--- src/rtl/alu_rs.sv ---
// alu_rs: integer-ALU reservation station; CDB wakeup, oldest-ready select via age matrix.
// Latency: dispatch->issue 2 cycles; CDB wakeup->issue 2 cycles (1 with RS_WAKEUP_BYPASS_EN).
// Backpressure: full blocks dispatch; the ALU always accepts, so issue never stalls.
module alu_rs #(
    parameter int RS_SIZE = 8,
    parameter int TAG_W   = 4,
    parameter int OP_W    = 6,
    parameter int DW      = 32
) (
    input  logic             clk,
    input  logic             rst_n,
    input  logic             clear,
    input  logic             in_valid,
    input  logic [OP_W-1:0]  in_op,
    input  logic [DW-1:0]    in_Vj,
    input  logic [DW-1:0]    in_Vk,
    input  logic [TAG_W-1:0] in_Qj,
    input  logic [TAG_W-1:0] in_Qk,
    input  logic             in_Qj_busy,
    input  logic             in_Qk_busy,
    input  logic [DW-1:0]    in_imm,
    input  logic [DW-1:0]    in_pc,
    input  logic [TAG_W-1:0] in_rob_tag,
    output logic             full,
    input  logic             cdb0_valid,
    input  logic [TAG_W-1:0] cdb0_tag,
    input  logic [DW-1:0]    cdb0_value,
    input  logic             cdb1_valid,
    input  logic [TAG_W-1:0] cdb1_tag,
    input  logic [DW-1:0]    cdb1_value,
    output logic             alu_ena,
    output logic [OP_W-1:0]  alu_op,
    output logic [DW-1:0]    alu_A,
    output logic [DW-1:0]    alu_B,
    output logic [DW-1:0]    alu_imm,
    output logic [DW-1:0]    alu_pc,
    output logic [TAG_W-1:0] alu_rob_tag
);
    localparam int IW = $clog2(RS_SIZE);

    // entry storage
    logic [RS_SIZE-1:0] busy, qj_busy, qk_busy;
    logic [OP_W-1:0]    op      [RS_SIZE];
    logic [DW-1:0]      vj      [RS_SIZE];
    logic [DW-1:0]      vk      [RS_SIZE];
    logic [DW-1:0]      imm     [RS_SIZE];
    logic [DW-1:0]      pc      [RS_SIZE];
    logic [TAG_W-1:0]   qj      [RS_SIZE];
    logic [TAG_W-1:0]   qk      [RS_SIZE];
    logic [TAG_W-1:0]   rob_tag [RS_SIZE];
    // older[i][j]: entry i was dispatched before entry j
    logic [RS_SIZE-1:0] older   [RS_SIZE];

    logic [RS_SIZE-1:0] j_hit0, j_hit1, k_hit0, k_hit1, rdy_j, rdy_k, ready;
    logic [DW-1:0]      opa [RS_SIZE];
    logic [DW-1:0]      opb [RS_SIZE];
    logic [IW-1:0]      free_idx, sel_idx;
    logic               free_vld, sel_vld, accept;
    logic               dj_hit0, dj_hit1, dk_hit0, dk_hit1;

    // per-entry CDB tag matches, operand readiness and effective operand values
    always_comb begin
        j_hit0 = '0;
        j_hit1 = '0;
        k_hit0 = '0;
        k_hit1 = '0;
        rdy_j  = '0;
        rdy_k  = '0;
        ready  = '0;
        for (int i = 0; i < RS_SIZE; i++) begin
            j_hit0[i] = busy[i] && qj_busy[i] && cdb0_valid && (cdb0_tag == qj[i]);
            j_hit1[i] = busy[i] && qj_busy[i] && cdb1_valid && (cdb1_tag == qj[i]);
            k_hit0[i] = busy[i] && qk_busy[i] && cdb0_valid && (cdb0_tag == qk[i]);
            k_hit1[i] = busy[i] && qk_busy[i] && cdb1_valid && (cdb1_tag == qk[i]);
`ifdef RS_WAKEUP_BYPASS_EN
            rdy_j[i] = !qj_busy[i] || j_hit0[i] || j_hit1[i];
            rdy_k[i] = !qk_busy[i] || k_hit0[i] || k_hit1[i];
            opa[i]   = !qj_busy[i] ? vj[i] : (j_hit0[i] ? cdb0_value : cdb1_value);
            opb[i]   = !qk_busy[i] ? vk[i] : (k_hit0[i] ? cdb0_value : cdb1_value);
`else
            rdy_j[i] = !qj_busy[i];
            rdy_k[i] = !qk_busy[i];
            opa[i]   = vj[i];
            opb[i]   = vk[i];
`endif
            ready[i] = busy[i] && rdy_j[i] && rdy_k[i];
        end
    end

    // oldest-ready select, lowest free slot, and dispatch acceptance
    always_comb begin
        logic blocked;
        sel_vld  = 1'b0;
        sel_idx  = '0;
        free_vld = 1'b0;
        free_idx = '0;
        for (int i = 0; i < RS_SIZE; i++) begin
            blocked = 1'b0;
            for (int j = 0; j < RS_SIZE; j++) begin
                if (j != i && ready[j] && older[j][i]) blocked = 1'b1;
            end
            if (ready[i] && !blocked && !sel_vld) begin
                sel_vld = 1'b1;
                sel_idx = IW'(i);
            end
            if (!busy[i] && !free_vld) begin
                free_vld = 1'b1;
                free_idx = IW'(i);
            end
        end
        full    = &busy;
        accept  = in_valid && !full && !clear;
        dj_hit0 = in_Qj_busy && cdb0_valid && (cdb0_tag == in_Qj);
        dj_hit1 = in_Qj_busy && cdb1_valid && (cdb1_tag == in_Qj);
        dk_hit0 = in_Qk_busy && cdb0_valid && (cdb0_tag == in_Qk);
        dk_hit1 = in_Qk_busy && cdb1_valid && (cdb1_tag == in_Qk);
    end

    // entry state: wakeup, free on issue, dispatch into lowest free slot
    always_ff @(posedge clk or negedge rst_n) begin
        if (!rst_n) begin
            busy    <= '0;
            qj_busy <= '0;
            qk_busy <= '0;
            for (int i = 0; i < RS_SIZE; i++) begin
                op[i]      <= '0;
                vj[i]      <= '0;
                vk[i]      <= '0;
                imm[i]     <= '0;
                pc[i]      <= '0;
                qj[i]      <= '0;
                qk[i]      <= '0;
                rob_tag[i] <= '0;
                older[i]   <= '0;
            end
        end else if (clear) begin
            busy <= '0;
            for (int i = 0; i < RS_SIZE; i++) older[i] <= '0;
        end else begin
            for (int i = 0; i < RS_SIZE; i++) begin
                if (j_hit0[i]) begin
                    vj[i]      <= cdb0_value;
                    qj_busy[i] <= 1'b0;
                end else if (j_hit1[i]) begin
                    vj[i]      <= cdb1_value;
                    qj_busy[i] <= 1'b0;
                end
                if (k_hit0[i]) begin
                    vk[i]      <= cdb0_value;
                    qk_busy[i] <= 1'b0;
                end else if (k_hit1[i]) begin
                    vk[i]      <= cdb1_value;
                    qk_busy[i] <= 1'b0;
                end
            end
            if (sel_vld) busy[sel_idx] <= 1'b0;
            // free slot is never the selected one, so both writes coexist
            if (accept && free_vld) begin
                busy[free_idx]    <= 1'b1;
                op[free_idx]      <= in_op;
                imm[free_idx]     <= in_imm;
                pc[free_idx]      <= in_pc;
                rob_tag[free_idx] <= in_rob_tag;
                qj[free_idx]      <= in_Qj;
                qk[free_idx]      <= in_Qk;
                vj[free_idx]      <= dj_hit0 ? cdb0_value : (dj_hit1 ? cdb1_value : in_Vj);
                vk[free_idx]      <= dk_hit0 ? cdb0_value : (dk_hit1 ? cdb1_value : in_Vk);
                qj_busy[free_idx] <= in_Qj_busy && !dj_hit0 && !dj_hit1;
                qk_busy[free_idx] <= in_Qk_busy && !dk_hit0 && !dk_hit1;
                older[free_idx]   <= '0;
                // stale bits from freed entries are harmless: non-busy rows never block
                for (int i = 0; i < RS_SIZE; i++) older[i][free_idx] <= busy[i];
            end
        end
    end

    // registered issue port; data holds when nothing issues
    always_ff @(posedge clk or negedge rst_n) begin
        if (!rst_n) begin
            alu_ena     <= 1'b0;
            alu_op      <= '0;
            alu_A       <= '0;
            alu_B       <= '0;
            alu_imm     <= '0;
            alu_pc      <= '0;
            alu_rob_tag <= '0;
        end else if (clear) begin
            alu_ena <= 1'b0;
        end else begin
            alu_ena <= sel_vld;
            if (sel_vld) begin
                alu_op      <= op[sel_idx];
                alu_A       <= opa[sel_idx];
                alu_B       <= opb[sel_idx];
                alu_imm     <= imm[sel_idx];
                alu_pc      <= pc[sel_idx];
                alu_rob_tag <= rob_tag[sel_idx];
            end
        end
    end
endmodule

--- config.mk ---
export PLATFORM = asap7
export DESIGN_NAME = alu_rs
export DESIGN_NICKNAME = d
export VERILOG_FILES = /design/src/rtl/alu_rs.sv
export SDC_FILE = /design/constraint.sdc
export NUM_CORES = 2
export LEC_CHECK = 0
export BUFFER_PORTS_ARGS = -buffer_cell BUFx2_ASAP7_75t_R
export CORE_UTILIZATION = 63
export CORNER = BC
export DETAILED_ROUTE_END_ITERATION = 6
export MAX_ROUTING_LAYER = M5
export PLACE_DENSITY = 0.83
export SETUP_SLACK_MARGIN = 15.0
export SLEW_MARGIN = 20
export SYNTH_ARGS = -nofsm -noshare
export SYNTH_HDL_FRONTEND = slang
export SYNTH_SLANG_ARGS = --single-unit
--- constraint.sdc ---
# times in ps, capacitances in fF
create_clock -name clk -period 415 [get_ports clk]
set_clock_uncertainty 20 [all_clocks]
set_input_delay 20.75 -clock clk [delete_from_list [all_inputs] [get_ports clk]]
set_output_delay 20.75 -clock clk [all_outputs]
set_load 2 [all_outputs]
After elaboration in Yosys (flattened, before gate mapping)
Index checks and enable logic that the tools add are counted.
{"block": "word_totals", "elab_cells": 624, "reg_bits": 1395, "output_inout_bits": 140, "in_bits": 226}
{"block": "op_classes", "n_eq_ne": 36, "n_lt_le_gt_ge": 7, "n_reduce_logical": 246, "n_bitwise": 8, "mux": 245}
{"operator": "two-way mux 32 bit", "n": 61}
{"operator": "bitwise mux 256 bit", "n": 4}
{"operator": "two-way mux 256 bit", "n": 2}
{"operator": "binary-select mux 32 bit (select 3 bit)", "n": 4}
{"operator": "logical AND 1 bit", "n": 192}
{"operator": "equality test 4 bit", "n": 36}
{"operator": "two-way mux 64 bit", "n": 2}
{"operator": "two-way mux 1 bit", "n": 125}
{"operator": "bitwise mux 32 bit", "n": 3}
{"operator": "demux 32 bit (select 3 bit)", "n": 1}
{"operator": "bitwise mux 8 bit", "n": 10}
{"operator": "AND 64 bit", "n": 1}
{"operator": "NOT 64 bit", "n": 1}
{"operator": "two-way mux 8 bit", "n": 7}
{"operator": "logical NOT 1 bit", "n": 50}
{"operator": "bitwise mux 48 bit", "n": 1}
{"operator": "demux 8 bit (select 3 bit)", "n": 1}
{"operator": "two-way mux 3 bit", "n": 8}
{"operator": "binary-select mux 6 bit (select 3 bit)", "n": 1}
{"operator": "demux 6 bit (select 3 bit)", "n": 1}
{"operator": "two-way mux 6 bit", "n": 3}
{"operator": "binary-select mux 4 bit (select 3 bit)", "n": 1}
{"operator": "demux 4 bit (select 3 bit)", "n": 1}
{"operator": "two-way mux 4 bit", "n": 3}
{"operator": "14 further kinds", "n": 23}

Depth between registers and ports, before layout
{"block": "logic_depth", "ltp_word": 46, "depth_mapped": 14, "ltp_nobuf": 9}

Worst setup path before layout
Ideal clock, no wire load.
{"block": "synth_timing", "kind": "flip-flop to flip-flop", "startpoint": "register qk_busy[1]", "endpoint": "register alu_B[0]", "t_arrival_ps": 304.9, "setup_ps": 15.3, "n_path_buf": 5, "path_stages_with_launch": 15, "period_less_slack_ps": 340.3, "t_required_ps": 379.7, "slack_ps": 74.7, "path_cell_list": "DFFASRHQNx1 > NAND2x2 > OR3x1 > AND4x2 > AO22x2 > BUFx4f > OR5x1 > BUFx6f > OAI21x1 > BUFx4f > BUFx3 > BUFx2 > AND2x2 > OA211x2 > AOI211x1"}
{"block": "synth_via", "elab_chain_cells": 38, "elab_cells_between_ends": 101, "classes_between": "mux: 61; bitwise: 1; reduce/logical: 39"}
{"item": "from (decl)", "line_no": "42", "rtl": "logic [RS_SIZE-1:0] busy, qj_busy, qk_busy;"}
{"item": "from (signal, indexed assignment)", "line_no": "169", "rtl": "qk_busy[free_idx] <= in_Qk_busy && !dk_hit0 && !dk_hit1;"}
{"item": "logical NOT 1 bit *", "line_no": "82", "rtl": "rdy_k[i] = !qk_busy[i];"}
{"item": "logical AND 1 bit *", "line_no": "86", "rtl": "ready[i] = busy[i] && rdy_j[i] && rdy_k[i];"}
{"item": "logical AND 1 bit", "line_no": "100", "rtl": "if (j != i && ready[j] && older[j][i]) blocked = 1'b1;"}
{"item": "two-way mux 1 bit (7 in a row)", "line_no": "100"}
{"item": "logical NOT 1 bit", "line_no": "102", "rtl": "if (ready[i] && !blocked && !sel_vld) begin"}
{"item": "logical AND 1 bit", "line_no": "102"}
{"item": "two-way mux 1 bit", "line_no": "102"}
{"item": "logical NOT 1 bit", "line_no": "102"}
{"item": "[... 15 more ...]"}
{"item": "logical AND 1 bit", "line_no": "102"}
{"item": "two-way mux 1 bit", "line_no": "102"}
{"item": "logical NOT 1 bit", "line_no": "102"}
{"item": "logical AND 1 bit", "line_no": "102"}
{"item": "two-way mux 3 bit", "line_no": "102"}
{"item": "NOT 3 -> 4 bit (implied by the code)", "line_no": "194", "rtl": "alu_B <= opb[sel_idx];"}
{"item": "binary-select mux 32 bit (select 3 bit)", "line_no": "194"}
{"item": "two-way mux 32 bit (implied by the code) (2 in a row)", "line_no": "194"}
{"item": "to (signal assigned)", "line_no": "194"}
{"item": "to (decl)", "line_no": "34", "rtl": "output logic [DW-1:0] alu_B,"}
Mark *: on every way between the ends. The rest lies on a longest branch, timed or not. The select of a mux whose other input is x is not followed.
A chain may end at the register's enable or synchronous reset.

Final worst setup path
{"block": "layout_timing", "startpoint": "register qk_busy[4]", "endpoint": "register alu_imm[17]"}
{"block": "layout_via", "elab_chain_cells": 35, "elab_cells_between_ends": 83, "classes_between": "mux: 43; bitwise: 1; reduce/logical: 39"}
{"item": "logical NOT 1 bit *", "line_no": "82"}
{"item": "logical AND 1 bit *", "line_no": "86"}
{"item": "logical AND 1 bit", "line_no": "100"}
{"item": "two-way mux 1 bit (4 in a row)", "line_no": "100"}
{"item": "logical NOT 1 bit", "line_no": "102"}
{"item": "logical AND 1 bit", "line_no": "102"}
{"item": "two-way mux 1 bit", "line_no": "102"}
{"item": "logical NOT 1 bit", "line_no": "102"}
{"item": "[... 15 more ...]"}
{"item": "logical AND 1 bit", "line_no": "102"}
{"item": "two-way mux 1 bit", "line_no": "102"}
{"item": "logical NOT 1 bit", "line_no": "102"}
{"item": "logical AND 1 bit", "line_no": "102"}
{"item": "two-way mux 3 bit", "line_no": "102"}
{"item": "NOT 3 -> 4 bit (implied by the code)", "line_no": "195", "rtl": "alu_imm <= imm[sel_idx];"}
{"item": "binary-select mux 32 bit (select 3 bit)", "line_no": "195"}
{"item": "two-way mux 32 bit (implied by the code) (2 in a row)", "line_no": "195"}
{"item": "to (signal assigned)", "line_no": "195"}
{"item": "to (decl)", "line_no": "35", "rtl": "output logic [DW-1:0] alu_imm,"}
Marked as above.

==> results.toml <==
[sta]
setup_tns_ps = 0
finalCritPeriodShare_pct = 98.8
finalCriticalPeriod_ps = 410
report.final.setup_viol = 0
final_hold_viol_count = 0
final_max_slew_viol_count = 34
unrepaired_setup_endpoints_after_global_routing = "true"
max_clock_freq_mhz = 2440
max_slew.worst_pin.slew_ps = 348
timing.slew.headroom_pct = -8.61

[power]
design_power_total_mw = 14.8
share_seq_of_total_power_pct = 42.4
internal_power_consumption_mw = 10.3
cellPowerDensity_mw_per_mm2 = 10700
total_switching_power_mw = 4.52
combPwrFrac_pct = 26.1
power.leakage_nw = 792
p_clk_share_pct = 31.4
ir_worst_vdd_v = 0.0121
power.share.switching_pct = 30.5

[clocking]
clock-sinks = 1387
worst_skew_pair.late_latency_ps = 85
clock_tree.buffer_depth = 3
clk_transition_reported_paths_ps = 21
cts_tree = "done"
cts-htree-levels = 3
cts-root-buf = "BUFx16f_ASAP7_75t_R"
number_of_clock_buffers_inserted_by_tritoncts = 74

[yosys]
synth_warnings = 1
synth_comb_area_leader = "compound AO/OA/AOI/OAI gates"
synthAdderAreaFrac_pct = 0
synth_top_flop_cell = "DFFASRHQNx1_ASAP7_75t_R"
postSynthCellCount = 7912
netlist.area_leader.share_pct = 44.6
synth_compound_area_share_pct = 31.6
syn_avg_cell_area_um2 = 0.149
top_area_cells_in_the_synthesized_netlist = "DFFASRHQNx1_ASAP7_75t_R (45%), AO21x1_ASAP7_75t_R (10%), NOR2x1_ASAP7_75t_R (6.7%)"
mappedNetlistArea_mm2 = 0.00118
post_synth_and_or_nand_nor_area_fraction_pct = 15.2
netlist-cell-type-count = 43
synth_async_sr_flop_share_pct = 100
synth-xor-area-share_pct = 1.86
synth-seq-area-share_pct = 44.6
cell_taking_the_most_area_after_synthesis = "DFFASRHQNx1_ASAP7_75t_R"
ys_seq_elements = 1387

[setup_path]
worst_r2r_startpoint = "qk_busy[4]"
criticalPathCategory = "reg -> reg"
critPathLaunchType = "flop"
required_ps = 458
worst_ep_arrival_time_ps = 453
path_max_fanout = 37
type_of_element_capturing_the_critical_path = "flop"
setup.worst_path.start = "qk_busy[4]"

[floorplan]
die_area_mm2 = 0.00205
dieWidth_um = 45.3
design.core.area_mm2 = 0.00185
ioPinCount = 366
initial_utilization_pct = 63.6
die_height_um = 45.3
core.rowCount = 159

[worst_hold_path]
worstHoldPathType = "in -> reg"
hold_path.startpoint = "cdb1_value[29]"

[layout]
area.sequential_um2 = 526
multiInputGateArea_um2 = 576
n_fill_cell = 8104
design.final.nets = 10700
antennaDiodeCount = 0
layout.cells.most_common = "BUFx2_ASAP7_75t_R"
most_used_cells_in_the_layout_excluding_fill_and_tap_cells = "BUFx2_ASAP7_75t_R (1,627), DFFASRHQNx1_ASAP7_75t_R (1,387), TIEHIx1_ASAP7_75t_R (1,387)"
flow.area_growth_from_synthesis_pct = 17.5
drive_above_1_share_pct = 36.1

[global_route]
grt_start_max_net_pins = 112
groute.usage.overall_pct = 28.1
grt_pass1_vias = 87500
globalRouteOverflowTotal = 0
global_route_wire_length_before_repair_mm = 55.0

[routing]
detailed_route_wire_length_mm = 38.2
routed_wire_length_per_instance_um = 3.49
drt_iter0_drc = 4239
detailedRoute.firstPassIterationCount = 7
detail_route.vias_per_cell = 9.26
ant_nets = 0
drc = 0
vias = 101000

[status]
violations_in_the_final_reports = "slew limit"
result_of_the_run = "finished, violations left"

[placed_design]
hpwl_mm = 21.5
gpl.final_weighted_congestion = 0.741
port-buffer-count = 365

[job]
drv.max_cap_violation_count = 0
==> cells in the mapped netlist, types with 3 or more instances <==
| master | number |
|---|---|
| AO22x1_ASAP7_75t_R | 218 |
| NAND3x1_ASAP7_75t_R | 4 |
| AO221x1_ASAP7_75t_R | 395 |
| OA21x2_ASAP7_75t_R | 272 |
| AOI221x1_ASAP7_75t_R | 36 |
| AO21x1_ASAP7_75t_R | 1358 |
| BUFx4f_ASAP7_75t_R | 10 |
| AO32x1_ASAP7_75t_R | 60 |
| OR5x1_ASAP7_75t_R | 3 |
| INVx1_ASAP7_75t_R | 285 |
| XNOR2x2_ASAP7_75t_R | 60 |
| BUFx2_ASAP7_75t_R | 776 |
| OA22x2_ASAP7_75t_R | 73 |
| BUFx6f_ASAP7_75t_R | 7 |
| NOR2x1_ASAP7_75t_R | 903 |
| NOR3x1_ASAP7_75t_R | 7 |
| OR4x1_ASAP7_75t_R | 33 |
| XOR2x2_ASAP7_75t_R | 77 |
| AND4x1_ASAP7_75t_R | 42 |
| OR3x1_ASAP7_75t_R | 93 |
| AOI22x1_ASAP7_75t_R | 53 |
| NAND2x2_ASAP7_75t_R | 7 |
| INVx2_ASAP7_75t_R | 3 |
| DFFASRHQNx1_ASAP7_75t_R | 1387 |
| OAI21x1_ASAP7_75t_R | 87 |
| NAND2x1_ASAP7_75t_R | 197 |
| AO222x2_ASAP7_75t_R | 154 |
| BUFx12f_ASAP7_75t_R | 11 |
| OR2x2_ASAP7_75t_R | 19 |
| OAI22x1_ASAP7_75t_R | 23 |
| OA222x2_ASAP7_75t_R | 46 |
| BUFx3_ASAP7_75t_R | 59 |
| AOI21x1_ASAP7_75t_R | 39 |
| AND3x1_ASAP7_75t_R | 29 |
| AND2x2_ASAP7_75t_R | 671 |
| AOI211x1_ASAP7_75t_R | 118 |
| OA211x2_ASAP7_75t_R | 288 |
==> worst paths after layout <==
kind / to / slack (ps) / depth (start not counted)
max: alu_imm[17] / 5 / 11
min: opb[93] / 9 / 7
max reg2reg: alu_imm[17] / 5 / 11
min reg2reg: opb[46] / 19 / 1
max in group asynchronous: alu_imm[19] / 186 / 7
min in group asynchronous: opa[235] / 14 / 5
==> power groups by stage <==
stage               clock network, mW  logic [mW]  registers, mW
floorplan                           0        2.70           6.20
global placement                    0        3.39           6.35
finish                           4.65        3.87           6.28
global route                     4.75        3.99           6.31
CTS                              4.61        3.74           6.26
detailed placement                  0        3.43           6.36
==> worst max-delay path, stage by stage (launching register included) <==
cell,delay (ps)
DFFASRHQNx1_ASAP7_75t_R,57
NAND2x2_ASAP7_75t_R,16
OR3x1_ASAP7_75t_R,24
AND4x2_ASAP7_75t_R,18
AO22x2_ASAP7_75t_R,29
OR5x2_ASAP7_75t_R,49
BUFx6f_ASAP7_75t_R,23
BUFx6f_ASAP7_75t_R,29
AND2x2_ASAP7_75t_R,27
AO221x1_ASAP7_75t_R,20
OA211x2_ASAP7_75t_R,29
AOI211x1_ASAP7_75t_R,11
==> what timing repair did <==
item / 4_1_cts / 5_1_grt
setup buffers: 3 / 33
hold buffers: 1257 / 0
gates resized for setup: 3 / 29
setup endpoints to repair: 25 / 334
pin swaps: 0 / 6
hold endpoints to repair: 2270 / 0
cloned: 0 / 1
==> cell type report <==
type | instances | area share [%]
clock buffers | 106 | 2.69
multi-input cells | 5373 | 41.6
repair buffers | 1970 | 11.4
well taps | 398 | 0.838
clock inverters | 31 | 0.246
inverters | 288 | 0.915
tie cells | 1387 | 4.38
flip-flops and latches | 1387 | 38.0
==> per-stage QoR <==
| step | instance area (µm²) | hold slack [ps] | setup slack (ps) | instances | utilization, % |
|---|---|---|---|---|---|
| after floorplan | 1240 | -16.2 | 74.7 | 9298 | - |
| after global placement | 1250 | 17.8 | 22.7 | 9507 | 67.2 |
| after detailed placement | 1250 | 17.3 | 19.3 | 9507 | 67.2 |
| after CTS | 1380 | 0.00991 | 15.2 | 10900 | 74.4 |
| after global routing | 1390 | 6.99 | 10.1 | 10900 | 74.7 |
| final | 1390 | 9.04 | 5.01 | 10900 | 74.7 |
==> flip-flops by register name, indices dropped and copies added, names as in the netlist, 8 cells and up <==
signal   cells
alu_B       32
alu_pc      32
imm        256
older       56
qj_busy      8
alu_imm     32
pc         256
qk          32
rob_tag     32
qk_busy      8
alu_A       32
opb        256
busy         8
opa        256
op          48
qj          32
==> routing by layer <==
metal / wire length, µm / global-route usage, % / vias up
M2: 9340 / 48.9 / 53000
M1: - / - / 32300
M4: 9210 / 9.68 / 1747
M5: 1570 / 4.47 / 0
M3: 18100 / 43.3 / 14300
M7: 0 / - / -
M6: 0 / - / 0
==> logic make-up after synthesis <==
group                  count (synthesis)
buffers and inverters               1151
AO/OA/AOI/OAI                       3223
other                                  1
flip-flops                          1387
XOR/XNOR                             137
AND/OR/NAND/NOR                     2013
Power figures use the tool's default switching activity.
